===== src/rtl/imem_loader_if.sv =====
// rtl/imem_loader_if.sv - byte stream handshake bundle feeding the loader
// Purpose: groups the valid/ready byte stream into one interface.
// Signals: in_valid (byte offered), in_data (stream byte), in_ready (sink can accept).
// Modports: master drives valid/data and samples ready; slave does the reverse.
interface imem_loader_if;
   logic       in_valid;
   logic [7:0] in_data;
   logic       in_ready;

   modport master (output in_valid, output in_data, input in_ready);
   modport slave  (input in_valid, input in_data, output in_ready);
endinterface


===== src/rtl/imem_loader.sv =====
// rtl/imem_loader.sv - boot-time loader streaming a big-endian image into IMEM
// Purpose: collects a 4-byte word count N, then N big-endian words, writing each
//   to consecutive IMEM word addresses; holds the CPU in reset until the image is
//   committed.
// Ports:
//   clk, rst          clock and synchronous active-high reset
//   stream (slave)    in_valid / in_data / in_ready byte stream
//   reload            single-cycle restart request
//   imem_we/addr/wdata  IMEM write port (one-cycle strobe)
//   cpu_nrst          active-low processor reset
//   done, error       image loaded / header rejected
module imem_loader #(
   parameter int          DEPTH_WORDS = 256,
   parameter logic [31:0] BASE_ADDR   = 32'h0000_0000
) (
   input  logic                clk,
   input  logic                rst,
   imem_loader_if.slave        stream,
   input  logic                reload,
   output logic                imem_we,
   output logic [31:0]         imem_addr,
   output logic [31:0]         imem_wdata,
   output logic                cpu_nrst,
   output logic                done,
   output logic                error
);
   localparam int IW = $clog2(DEPTH_WORDS) + 1;

   typedef enum logic [1:0] {S_LEN, S_DATA, S_DONE, S_ERR} state_t;

   state_t          state, state_next;
   logic [1:0]      byte_cnt;
   logic [IW-1:0]   word_idx;
   logic [IW-1:0]   n_words;
   logic [31:0]     shift;

   logic            accept;
   logic            last_byte;
   logic            hdr_bad;
   logic [31:0]     word;
   logic [IW-1:0]   idx_next;

   // Ready depends only on state and reset, never on in_valid.
   assign stream.in_ready = ((state == S_LEN) || (state == S_DATA)) && !rst;

   always_comb begin
      state_next = state;
      accept     = stream.in_valid && stream.in_ready;
      word       = {shift[23:0], stream.in_data};
      last_byte  = accept && (byte_cnt == 2'd3);
      hdr_bad    = (word == 32'd0) || (word > 32'(DEPTH_WORDS));
      idx_next   = word_idx + IW'(1);
      if (reload) begin
         state_next = S_LEN;
      end else begin
         case (state)
            S_LEN:   if (last_byte) state_next = hdr_bad ? S_ERR : S_DATA;
            S_DATA:  if (last_byte && (idx_next == n_words)) state_next = S_DONE;
            S_DONE:  state_next = S_DONE;
            S_ERR:   state_next = S_ERR;
            default: state_next = S_LEN;
         endcase
      end
   end

   always_ff @(posedge clk) begin
      if (rst) begin
         state      <= S_LEN;
         byte_cnt   <= 2'd0;
         word_idx   <= '0;
         n_words    <= '0;
         shift      <= 32'd0;
         imem_we    <= 1'b0;
         imem_addr  <= BASE_ADDR;
         imem_wdata <= 32'd0;
         cpu_nrst   <= 1'b0;
         done       <= 1'b0;
         error      <= 1'b0;
      end else begin
         state   <= state_next;
         imem_we <= 1'b0;
         if (reload) begin
            // Address and data of the last write are deliberately kept.
            byte_cnt <= 2'd0;
            word_idx <= '0;
            n_words  <= '0;
            shift    <= 32'd0;
            cpu_nrst <= 1'b0;
            done     <= 1'b0;
            error    <= 1'b0;
         end else begin
            if (accept) begin
               shift    <= word;
               byte_cnt <= byte_cnt + 2'd1;
            end
            if (last_byte && (state == S_LEN) && !hdr_bad)
               n_words <= word[IW-1:0];
            if (last_byte && (state == S_DATA)) begin
               imem_we    <= 1'b1;
               imem_addr  <= BASE_ADDR + (32'(word_idx) << 2);
               imem_wdata <= word;
               word_idx   <= idx_next;
            end
            done  <= (state_next == S_DONE);
            error <= (state_next == S_ERR);
            // One edge behind done, so the final write lands before the CPU runs.
            cpu_nrst <= (state == S_DONE);
         end
      end
   end
endmodule


===== src/flat_wrapper.sv =====
// flat-port wrapper written by rule: the top's interface ports become plain ports
module imem_loader_flat 
#(
   parameter int          DEPTH_WORDS = 256,
   parameter logic [31:0] BASE_ADDR   = 32'h0000_0000
)
  (clk, rst, reload, imem_we, imem_addr, imem_wdata, cpu_nrst, done, error, stream_in_valid, stream_in_data, stream_in_ready);
  imem_loader_if stream_i ();
  input  logic clk;
  input  logic rst;
  input  logic reload;
  output logic imem_we;
  output logic [31:0] imem_addr;
  output logic [31:0] imem_wdata;
  output logic cpu_nrst;
  output logic done;
  output logic error;
  input wire logic [$bits(stream_i.in_valid)-1:0] stream_in_valid;
  input wire logic [$bits(stream_i.in_data)-1:0] stream_in_data;
  output wire logic [$bits(stream_i.in_ready)-1:0] stream_in_ready;
  assign stream_i.in_valid = stream_in_valid;
  assign stream_i.in_data = stream_in_data;
  assign stream_in_ready = stream_i.in_ready;
  imem_loader #(.DEPTH_WORDS(DEPTH_WORDS), .BASE_ADDR(BASE_ADDR)) u_core (.clk(clk), .rst(rst), .stream(stream_i), .reload(reload), .imem_we(imem_we), .imem_addr(imem_addr), .imem_wdata(imem_wdata), .cpu_nrst(cpu_nrst), .done(done), .error(error));
endmodule

===== config.mk =====
export PLATFORM = asap7
export DESIGN_NAME = imem_loader_flat
export DESIGN_NICKNAME = d
export VERILOG_FILES = /design/src/rtl/imem_loader_if.sv /design/src/rtl/imem_loader.sv /design/src/flat_wrapper.sv
export SDC_FILE = /design/constraint.sdc
export NUM_CORES = 1
export LEC_CHECK = 0
export BUFFER_PORTS_ARGS = -buffer_cell BUFx2_ASAP7_75t_R
export CORE_MARGIN = 1.2
export CORE_UTILIZATION = 44
export CORNER = BC
export CTS_CLUSTER_DIAMETER = 10
export DETAILED_ROUTE_END_ITERATION = 10
export GPL_TIMING_DRIVEN = 1
export PLACE_DENSITY_LB_ADDON = 0.12
export SLEW_MARGIN = 10
export SYNTH_ARGS = -nofsm -noshare
export SYNTH_HDL_FRONTEND = slang
export SYNTH_SLANG_ARGS = --single-unit

===== constraint.sdc =====
# times in ps, capacitances in fF
create_clock -name clk -period 296 [get_ports clk]
set_input_delay 29.6 -clock clk [delete_from_list [all_inputs] [get_ports clk]]
set_output_delay 29.6 -clock clk [all_outputs]
set_load 1 [all_outputs]

==> summary.md, run 1 <==
| Metric | Value |
|---|---|
| Hold Slack | `3.320 ps` |
| Ys Warns | `1` |
| Fin crit share | `0.7782` |
| N_diodes | `0` |
| Ports | `81` |
| Setup TNS | `0 ps` |
| Drt drc | `0` |
| Max Cap Viol | `0` |
| Arr. time, crit path | `271 ps` |
| Final ANT Viol Nets | `0` |
| Resized cells post-CTS | `0` |
| Synth unique cells | `31` |
| Reg2Reg Launch Point | `u_core.byte_cnt[0]` |
| Die W | `14.08 um` |
| Post-Route WL | `1.127 mm` |
| Startpoint Class | `register` |
| Starting density of the core | `0.4560` |
| Rows | `42` |
| Vias in the first global route | `3644` |
| Crit path from | `u_core.byte_cnt[0]` |
| Vias per cell | `6.636` |
| Reg clk slew, reported paths | `21 ps` |
| Critical Path Fanout Max | `23` |
| Detailed Route Iter0 Violations | `163` |
| Outcome | `complete, no violations` |
| Fin. max-slew vios | `0` |
| GRT Total Usage | `0.07171` |
| First-pass GRT wire length | `1.793 mm` |
| Crit path time final | `230.4 ps` |
| Nets | `513` |
| R2r worst-path depth | `6` |
| Clk sink count | `91` |
| Die area | `198.3 um2` |
| Drt pass-1 iters | `4` |
| CP Class | `register to register` |
| GRT Residual Overflow | `0` |
| Worst Max-Slew Pin Slew | `116.5 ps` |
| CP Capture Point | `u_core.word_idx[4]` |
| Clock Skews | `3.185 ps` |
| H-tree Lvls | `3` |
| RSZ-0062 raised after global routing | `false` |
| Ys flop type | `DFFHQNx1` |
| Clock latency on the worst-skew pair | `49 ps` |
| Seq cells post-synth | `91` |
| Total CTS buffers | `9` |
| RR Endpoint | `u_core.word_idx[4]` |
| Reg-to-reg slack, setup | `66 ps` |
| Pin count of the biggest net entering global routing | `43` |
| Height of the die | `14.08 um` |
| Average size of a mapped cell | `0.1300 um2` |
| Synthesized cell area | `60.04 um2` |
| CTS tree | `built` |
| CP required | `337 ps` |
| # setup viols final | `0` |
| Core Region | `131.7 um2` |
| Hold Crit Class | `input port to register` |
| Share of cells above drive strength 1 | `0.3715` |
| Synthesis-to-finish area growth | `10.52%` |
| Post-route cell area | `66.35 um2` |
| Cell area after placement | `63.71 um2` |
| VDD IR-drop max | `5.130 mV` |
| PwrDens | `13630 nW/um2` |
| Register area share after synthesis | `0.4420` |
| DR WL/cell | `1.910 um` |
| Max Fclk | `4341 MHz` |
| CP endpoint kind | `register` |
| Hpwl dp | `811.1 um` |
| Post-Syn Instances | `462` |
| Routability cong. | `0.5339` |
| Clock Tree Root | `BUFx4` |
| Worst relative slew slack | `0.6358` |
| Clock Path Buffers | `2` |
| Final Hold Viols | `0` |
| Vias post-DR | `3915` |
| Post-synth ARST share | `0` |
| Port Buffers | `57` |
| Lkg Pwr | `0.04408 uW` |
[worst max-delay path, cell delays in order, from the launching register on]
cell	delay (ps)
DFFHQNx1	48
OR3x1	25
OR4x1	49
BUFx6f	29
OR3x1	27
XOR2x2	26
AND2x2	14
[layer usage]
layer	wire (um)	up-vias	part of all wire	track usage
M2	490	2055	0.43	0.1698
M7	0	-	0	0
M3	486	227	0.43	0.1268
M5	38	0	0.034	0.02632
M4	111	55	0.098	0.03104
M6	0	0	0	0
M1	-	1578	-	-
[worst min path at each step]
stage                            from               to  slack, ps  cells after the start
global placement      u_core.state[0]  u_core.cpu_nrst         47                      1
finish              stream_in_data[0]  u_core.shift[0]          3                      2
floorplan           stream_in_data[0]  u_core.shift[0]         41                      1
CTS                 stream_in_data[0]  u_core.shift[0]          2                      2
detailed placement    u_core.state[0]  u_core.cpu_nrst         47                      1
global route        stream_in_data[0]  u_core.shift[0]        0.3                      2
[cell families (layout without fill, tap and decap cells)]
group | count (synthesis) | after routing | share of synthesized area
buffers and inverters | 137 | 159 | 0.1338
and+or+nand+nor | 130 | 130 | 0.2069
DFF | 91 | 91 | 0.4420
AOI/OAI and AO/OA | 87 | 87 | 0.1736
xor gates and xnor gates | 16 | 16 | 0.04298
other | 1 | 23 | 0.0007285
[through the flow]
stage | setup WS (ps) | cells | power (uW) | utilization
detailed placement | 64.67 | 573 | 535.4 | 0.4839
global placement | 68.02 | 573 | 535.1 | 0.4839
CTS | 66.71 | 589 | 908.2 | 0.5034
finish | 65.65 | 590 | 904.7 | 0.5040
floorplan | 94.16 | 484 | 534.0 | -
global route | 59.89 | 590 | 924.2 | 0.5040
[where the power goes]
group          internal [uW]  total, uW  switching (uW)
logic                   16.8       47.2            30.4
registers                465        470            4.58
clock network            228        387             160
[timing repair]
| action | in CTS | in global routing |
|---|---|---|
| setup buffers | 0 | 0 |
| hold buffers | 0 | 1 |
| hold endpoints to repair | 0 | 1 |
[state kept, by name (all words and copies together), names as in the netlist]
name,flops
u_core.imem_wdata,32
u_core.shift,24
u_core.imem_addr,9
u_core.n_words,9
u_core.word_idx,9
u_core.byte_cnt,2
u_core.state,2
u_core.cpu_nrst,1
u_core.done,1
u_core.error,1
u_core.imem_we,1
[cell type report]
| type | instances | area (um2) |
|---|---|---|
| repair buffers | 65 | 4.957 |
| flip-flops and latches | 91 | 26.54 |
| multi-input cells | 233 | 25.43 |
| fillers | 760 | 65.30 |
| tie cells | 23 | 1.006 |
| inverters | 78 | 3.412 |
| clock buffers | 16 | 2.566 |
| well taps | 84 | 2.449 |
[cell usage after synthesis (2+ instances only)]
library cell,n,area [um2]
DFFHQNx1,91,26.54
INVx1,78,3.412
OA211x2,74,8.631
BUFx2,49,3.572
NAND2x1,43,3.762
OR3x1,31,2.712
OR4x1,13,1.327
AND3x1,11,0.9623
XOR2x2,8,1.283
AND2x2,7,0.6124
BUFx3,7,0.6124
XNOR2x2,7,1.123
AND4x1,5,0.5103
OAI21x1,5,0.5832
NOR2x1,4,0.3499
NOR3x1,4,0.6415
OR5x1,4,0.4666
BUFx6f,3,0.4374
OR2x2,3,0.2624
AND5x1,2,0.2333
OA21x2,2,0.2041
OA31x2,2,0.4374
[layout by cell type (no fill, tap or decap), types with 5 or more instances in the layout]
cell	count
OAI21x1	5
BUFx3	5
BUFx2	59
OR3x1	31
TIELOx1	23
OA211x2	74
AND4x1	5
INVx1	78
OR4x1	13
AND2x2	7
AND3x1	11
XOR2x2	8
DFFHQNx1	91
NAND2x1	43
BUFx4	9
XNOR2x2	7
No activity file was read; power rests on OpenSTA's default activity.
==> run 2, diff against run 1 <==
==> constraint.sdc (replaced) <==
# times in ps, capacitances in fF
create_clock -name clk -period 219 [get_ports clk]
set_input_delay 21.9 -clock clk [delete_from_list [all_inputs] [get_ports clk]]
set_output_delay 21.9 -clock clk [all_outputs]
set_load 1 [all_outputs]
==> run 2 against run 1 <==
Clock power is 19% higher. Sequential power is 35% higher. Combinational power is 55% higher. Largest power group unchanged.
==> summary.md, run 2 (synthesized netlist as in run 1, its figures left out) <==
| Metric | Value |
|---|---|
| Wire length on M2 | `497 um (+1.4%)` |
| GRT Residual Overflow | `0 (unchanged)` |
| M4 routed WL | `99 um (-11%)` |
| Detailed Route Iter0 Violations | `114 (-30%)` |
| Hpwl dp | `840.1 um (+3.6%)` |
| Most common cell after layout, fill and taps aside | `DFFHQNx1` |
| Setup TNS | `0 ps (unchanged)` |
| Rows | `42 (unchanged)` |
| Crit path time final | `205.3 ps (-25.09 ps)` |
| Synthesis-to-finish area growth | `13.99%` |
| Lkg Pwr | `0.04705 uW (+6.7%)` |
| PwrDens | `17040 nW/um2 (+25%)` |
| Startpoint Class | `register` |
| RSZ-0062 raised after global routing | `false` |
| Pin count of the biggest net entering global routing | `43 (unchanged)` |
| CTS tree | `built` |
| Clock Tree Root | `BUFx4` |
| Resized cells post-CTS | `0 (unchanged)` |
| Max Cap Viol | `0 (unchanged)` |
| Final ANT Viol Nets | `0 (unchanged)` |
| CP required | `260 ps (-77 ps)` |
| Drt pass-1 iters | `3 (-1)` |
| Final Hold Viols | `0 (unchanged)` |
| Vias post-DR | `4045 (+3.3%)` |
| CP endpoint kind | `register` |
| Clock Path Buffers | `2 (unchanged)` |
| Height of the die | `14.08 um (unchanged)` |
| Worst Max-Slew Pin Slew | `86.07 ps (-30.48 ps)` |
| Biggest regs | `u_core.imem_wdata (32), u_core.shift (24)` |
| Drt drc | `0 (unchanged)` |
| First-pass GRT wire length | `1.839 mm (+2.6%)` |
| Critical Path Fanout Max | `39 (+70%)` |
| Port Buffers | `57 (unchanged)` |
| Finished Core Util | `0.5198 (+0.01584)` |
| Vias per cell | `6.545 (-1.4%)` |
| Routability cong. | `0.5359 (+0.37%)` |
| Overall power consumption | `1166 uW (+29%)` |
| M3 Wirelength | `505 um (+3.9%)` |
| Arr. time, crit path | `246 ps (-25 ps)` |
| Reg clk slew, reported paths | `20 ps (about the same)` |
| Starting density of the core | `0.4560 (unchanged)` |
| Die area | `198.3 um2 (unchanged)` |
| Total CTS buffers | `9 (unchanged)` |
| Most frequent cells in the layout | `DFFHQNx1 (91), INVx1 (78), OA211x2 (74), BUFx2 (67), NAND2x1 (43)` |
| Hold Crit Class | `input port to register` |
| Nets | `541 (+5.5%)` |
| Die W | `14.08 um (unchanged)` |
| # setup viols final | `0 (unchanged)` |
| Clock latency on the worst-skew pair | `49 ps (about the same)` |
| VDD IR-drop max | `5.668 mV (+10%)` |
| CP Class | `register to register` |
| Register with the most flip-flops | `u_core.imem_wdata` |
| Fin crit share | `0.9373 (+0.1590)` |
| Share of cells above drive strength 1 | `0.4045 (+0.03295)` |
| Max Fclk | `4872 MHz (+12%)` |
| Outcome | `complete, no violations` |
| Core Region | `131.7 um2 (unchanged)` |
| Clk sink count | `91 (unchanged)` |
| N_diodes | `0 (unchanged)` |
| Number of flip-flops in the largest register | `32 (unchanged)` |
| Vias in the first global route | `3802 (+4.3%)` |
| Ports | `81 (unchanged)` |
| Worst relative slew slack | `0.7310 (+0.09524)` |
| GRT Total Usage | `0.07263 (+0.0009212)` |
| Fin. max-slew vios | `0 (unchanged)` |
| DR WL/cell | `1.854 um (-2.9%)` |
| Post-Route WL | `1.146 mm (+1.7%)` |
| Clock Skews | `3.357 ps (+0.1724 ps)` |
| H-tree Lvls | `3 (unchanged)` |
==> run 2: metal layers <==
layer / GRT usage / share of wire / vias to the layer above
M1: - / - / 1633
M2: 0.1664 / 0.43 / 2159
M3: 0.1330 / 0.44 / 207
M4: 0.02821 / 0.086 / 46
M5: 0.02990 / 0.038 / 0
M6: 0 / 0 / 0
M7: 0 / 0 / -
==> run 2: per-stage QoR <==
stage	hold WS [ps]	area [um2]	worst slack (ps)	instances
3_3_place_gp	48.38	65.67	11.92	594
3_5_place_dp	48.61	65.67	9.265	594
4_1_cts	5.968	68.44	17.23	618
6_report	8.020	68.44	13.74	618
5_1_grt	5.010	68.44	11.65	618
2_1_floorplan	32.98	61.00	17.16	484
==> run 2: cell type report <==
type | count | area [um2]
tap | 84 | 2.449
timing repair buffer | 93 | 7.421
fill | 748 | 63.22
clock buffer | 15 | 2.085
inverter | 78 | 3.412
tie | 23 | 1.006
multi-input combinational | 233 | 25.43
clock inverter | 1 | 0.1021
sequential | 91 | 26.54
==> run 2: repair_timing <==
item	in CTS	in global routing
hold buffers	8	0
setup buffers	0	0
hold endpoints to repair	8	0
setup endpoints to repair	0	0
==> run 2: critical path: stages, from the launching register on <==
cell and delay [ps]:
DFFHQNx1 40, OR3x1 22, OR4x1 38, NOR2x1 17
BUFx6f 22, OA211x2 32
==> run 2: final timing paths <==
path                             start                     to  slack, ps  depth (start not counted)
setup / recovery    u_core.byte_cnt[1]  u_core.imem_wdata[20]         14                          5
hold / removal       stream_in_data[0]        u_core.shift[0]          8                          3
setup reg to reg    u_core.byte_cnt[1]  u_core.imem_wdata[20]         14                          5
hold reg to reg   u_core.imem_wdata[1]   u_core.imem_wdata[1]         52                          2
==> run 2: where the power goes <==
group	switching (uW)	total (uW)	internal [uW]
clock	214	460	246
sequential	3.82	633	629
combinational	45.0	73.0	27.9
total	263	1170	903
==> run 3, diff against run 2 <==
--- a/config.mk
+++ b/config.mk
@@ -5,14 +5,15 @@
 export SDC_FILE = /design/constraint.sdc
 export NUM_CORES = 1
 export LEC_CHECK = 0
-export BUFFER_PORTS_ARGS = -buffer_cell BUFx2_ASAP7_75t_R
 export CORE_MARGIN = 1.2
 export CORE_UTILIZATION = 44
 export CORNER = BC
 export CTS_CLUSTER_DIAMETER = 10
 export DETAILED_ROUTE_END_ITERATION = 10
+export DONT_BUFFER_PORTS = 1
 export GPL_TIMING_DRIVEN = 1
 export PLACE_DENSITY_LB_ADDON = 0.12
+export RECOVER_POWER = 50
 export SLEW_MARGIN = 10
 export SYNTH_ARGS = -nofsm -noshare
 export SYNTH_HDL_FRONTEND = slang
==> run 3 against run 2 <==
The flow now finishes with violations (negative hold slack). Maximum frequency decreased by 2.6%. Final cell count down 7.8%. Power down 0.51%. Routed wire length increased by 0.70%. Design area fell by 5.4%. Register-to-register slack lost 6 ps. Critical endpoint is now u_core.word_idx[1]. Largest cell class unchanged.
==> summary.md, run 3 (synthesized netlist as in run 1, its figures left out) <==
| Metric | Value |
|---|---|
| Outcome | `finished, violations left` |
| Violations in the final reports | `negative hold slack` |
| Post-Route WL | `1.154 mm (+0.70%)` |
| Core Region | `131.7 um2 (unchanged)` |
| Number of flip-flops in the largest register | `32 (unchanged)` |
| Final Hold Viols | `1 (+1)` |
| Clock Tree Root | `BUFx4` |
| Overall power consumption | `1160 uW (-0.51%)` |
| Wire length on M2 | `503 um (+1.2%)` |
| Fin. max-slew vios | `0 (unchanged)` |
| Clock Skews | `3.373 ps (+0.01595 ps)` |
| Clock Path Buffers | `2 (unchanged)` |
| Hold Crit Class | `input port to register` |
| Drt pass-1 iters | `4 (+1)` |
| Port Buffers | `0 (-100%)` |
| Vias per cell | `6.751 (+3.1%)` |
| Crit path time final | `210.8 ps (+5.573 ps)` |
| Setup TNS | `0 ps (unchanged)` |
| Biggest regs | `u_core.imem_wdata (32), u_core.shift (24)` |
| Nets | `493 (-8.9%)` |
| Synthesis-to-finish area growth | `7.844%` |
| Resized cells post-CTS | `0 (unchanged)` |
| H-tree Lvls | `3 (unchanged)` |
| Most frequent cells in the layout | `DFFHQNx1 (91), INVx1 (78), OA211x2 (74), NAND2x1 (43), OR3x1 (31)` |
| Worst relative slew slack | `0.7324 (+0.001404)` |
| Crit-path slowest cell | `OR4x1` |
| Die W | `14.08 um (unchanged)` |
| Height of the die | `14.08 um (unchanged)` |
| Total CTS buffers | `9 (unchanged)` |
| Fin crit share | `0.9627 (+0.02545)` |
| Arr. time, crit path | `252 ps (+6 ps)` |
| CP Class | `register to register` |
| Starting density of the core | `0.4560 (unchanged)` |
| Worst Max-Slew Pin Slew | `85.62 ps (-0.4491 ps)` |
| Detailed Route Iter0 Violations | `92 (-19%)` |
| Crit-path max cell delay | `46 ps (+5 ps)` |
| Most common cell after layout, fill and taps aside | `DFFHQNx1` |
| Max Cap Viol | `0 (unchanged)` |
| Hpwl dp | `815.9 um (-2.9%)` |
| GRT Residual Overflow | `0 (unchanged)` |
| RSZ-0062 raised after global routing | `false` |
| Hold Slack | `-0.4110 ps (-8.431 ps)` |
| Lkg Pwr | `0.04345 uW (-7.6%)` |
| Vias post-DR | `3848 (-4.9%)` |
| Fill cells | `690 (-7.8%)` |
| Startpoint Class | `register` |
| Register Area | `26.54 um2 (unchanged)` |
| Pin count of the biggest net entering global routing | `43 (unchanged)` |
| Finished Layout Cells | `570 (-7.8%)` |
| Finished Core Util | `0.4918 (-0.02802)` |
| First-pass GRT wire length | `1.830 mm (-0.49%)` |
| Ports | `81 (unchanged)` |
| CP endpoint kind | `register` |
| VDD IR-drop max | `6.097 mV (+7.6%)` |
| Register with the most flip-flops | `u_core.imem_wdata` |
| Vias in the first global route | `3536 (-7.0%)` |
| Clk sink count | `91 (unchanged)` |
| WP buf/inv | `1 (unchanged)` |
| Routability cong. | `0.5381 (+0.41%)` |
| Max Fclk | `4743 MHz (-2.6%)` |
| Drt drc | `0 (unchanged)` |
| Multi-input logic area | `25.43 um2 (unchanged)` |
| Reg clk slew, reported paths | `21 ps (about the same)` |
| Final ANT Viol Nets | `0 (unchanged)` |
| M3 Wirelength | `472 um (-6.5%)` |
| Top delay family on crit path | `simple AND/OR/NAND/NOR gates` |
| GRT Total Usage | `0.07377 (+0.001138)` |
| Share of cells above drive strength 1 | `0.3457 (-0.05882)` |
| Placed Cells | `535 (-9.9%)` |
| Critical path cell sequence | `OR3x1, OR4x1, BUFx3, OR2x2, XOR2x2, AND2x2` |
| CTS tree | `built` |
| N_diodes | `0 (unchanged)` |
| M4 routed WL | `132 um (+33%)` |
| Die area | `198.3 um2 (unchanged)` |
| # setup viols final | `0 (unchanged)` |
| Critical Path Fanout Max | `16 (-59%)` |
| DR WL/cell | `2.025 um (+9.2%)` |
| CP required | `260 ps (about the same)` |
| Top routing layer in use | `M6` |
| Rows | `42 (unchanged)` |
| PwrDens | `17920 nW/um2 (+5.2%)` |
| Clock latency on the worst-skew pair | `49 ps (about the same)` |
==> run 3: layout make-up <==
cell class / instances / area share
clock buffer: 15 / 0.03220
tie: 23 / 0.01554
sequential: 91 / 0.4098
timing repair buffer: 45 / 0.05764
multi-input combinational: 233 / 0.3927
tap: 84 / 0.03783
inverter: 78 / 0.05269
clock inverter: 1 / 0.001576
==> run 3: per-stage QoR <==
stage	area [um2]	hold WS (ps)	setup slack [ps]
finish	64.75	-0.4110	8.168
global route	64.75	-1.346	0.8428
CTS	64.85	0.005176	8.189
detailed placement	61.28	33.62	6.835
global placement	61.28	33.62	8.398
floorplan	61.00	32.98	17.16
==> run 3: per-layer routing <==
metal,vias to the layer above,GRT usage
M1,1537,-
M2,2036,0.1771
M3,223,0.1246
M4,50,0.03648
M5,2,0.02737
M6,0,0
M7,-,0
==> run 3: worst paths after layout <==
| kind | startpoint | end | slack, ps | cells after the start |
|---|---|---|---|---|
| hold reg to reg | u_core.state[0] | u_core.cpu_nrst | 51 | 2 |
| hold / removal | stream_in_valid | u_core.shift[8] | -0.4 | 2 |
| setup / recovery | u_core.byte_cnt[1] | u_core.word_idx[1] | 8 | 6 |
| setup reg to reg | u_core.byte_cnt[1] | u_core.word_idx[1] | 8 | 6 |
==> run 3: where the power goes <==
part	leakage, uW	internal (uW)	switching [uW]
combinational	0.0266	25.8	40.4
clock	0.00185	246	215
sequential	0.0150	629	4.08
total	0.0435	901	259
==> run 3: repair_timing <==
item                       4_1_cts  5_1_grt
hold buffers                    19        0
setup buffers                    0        0
hold endpoints to repair        28        0
setup endpoints to repair        0        0
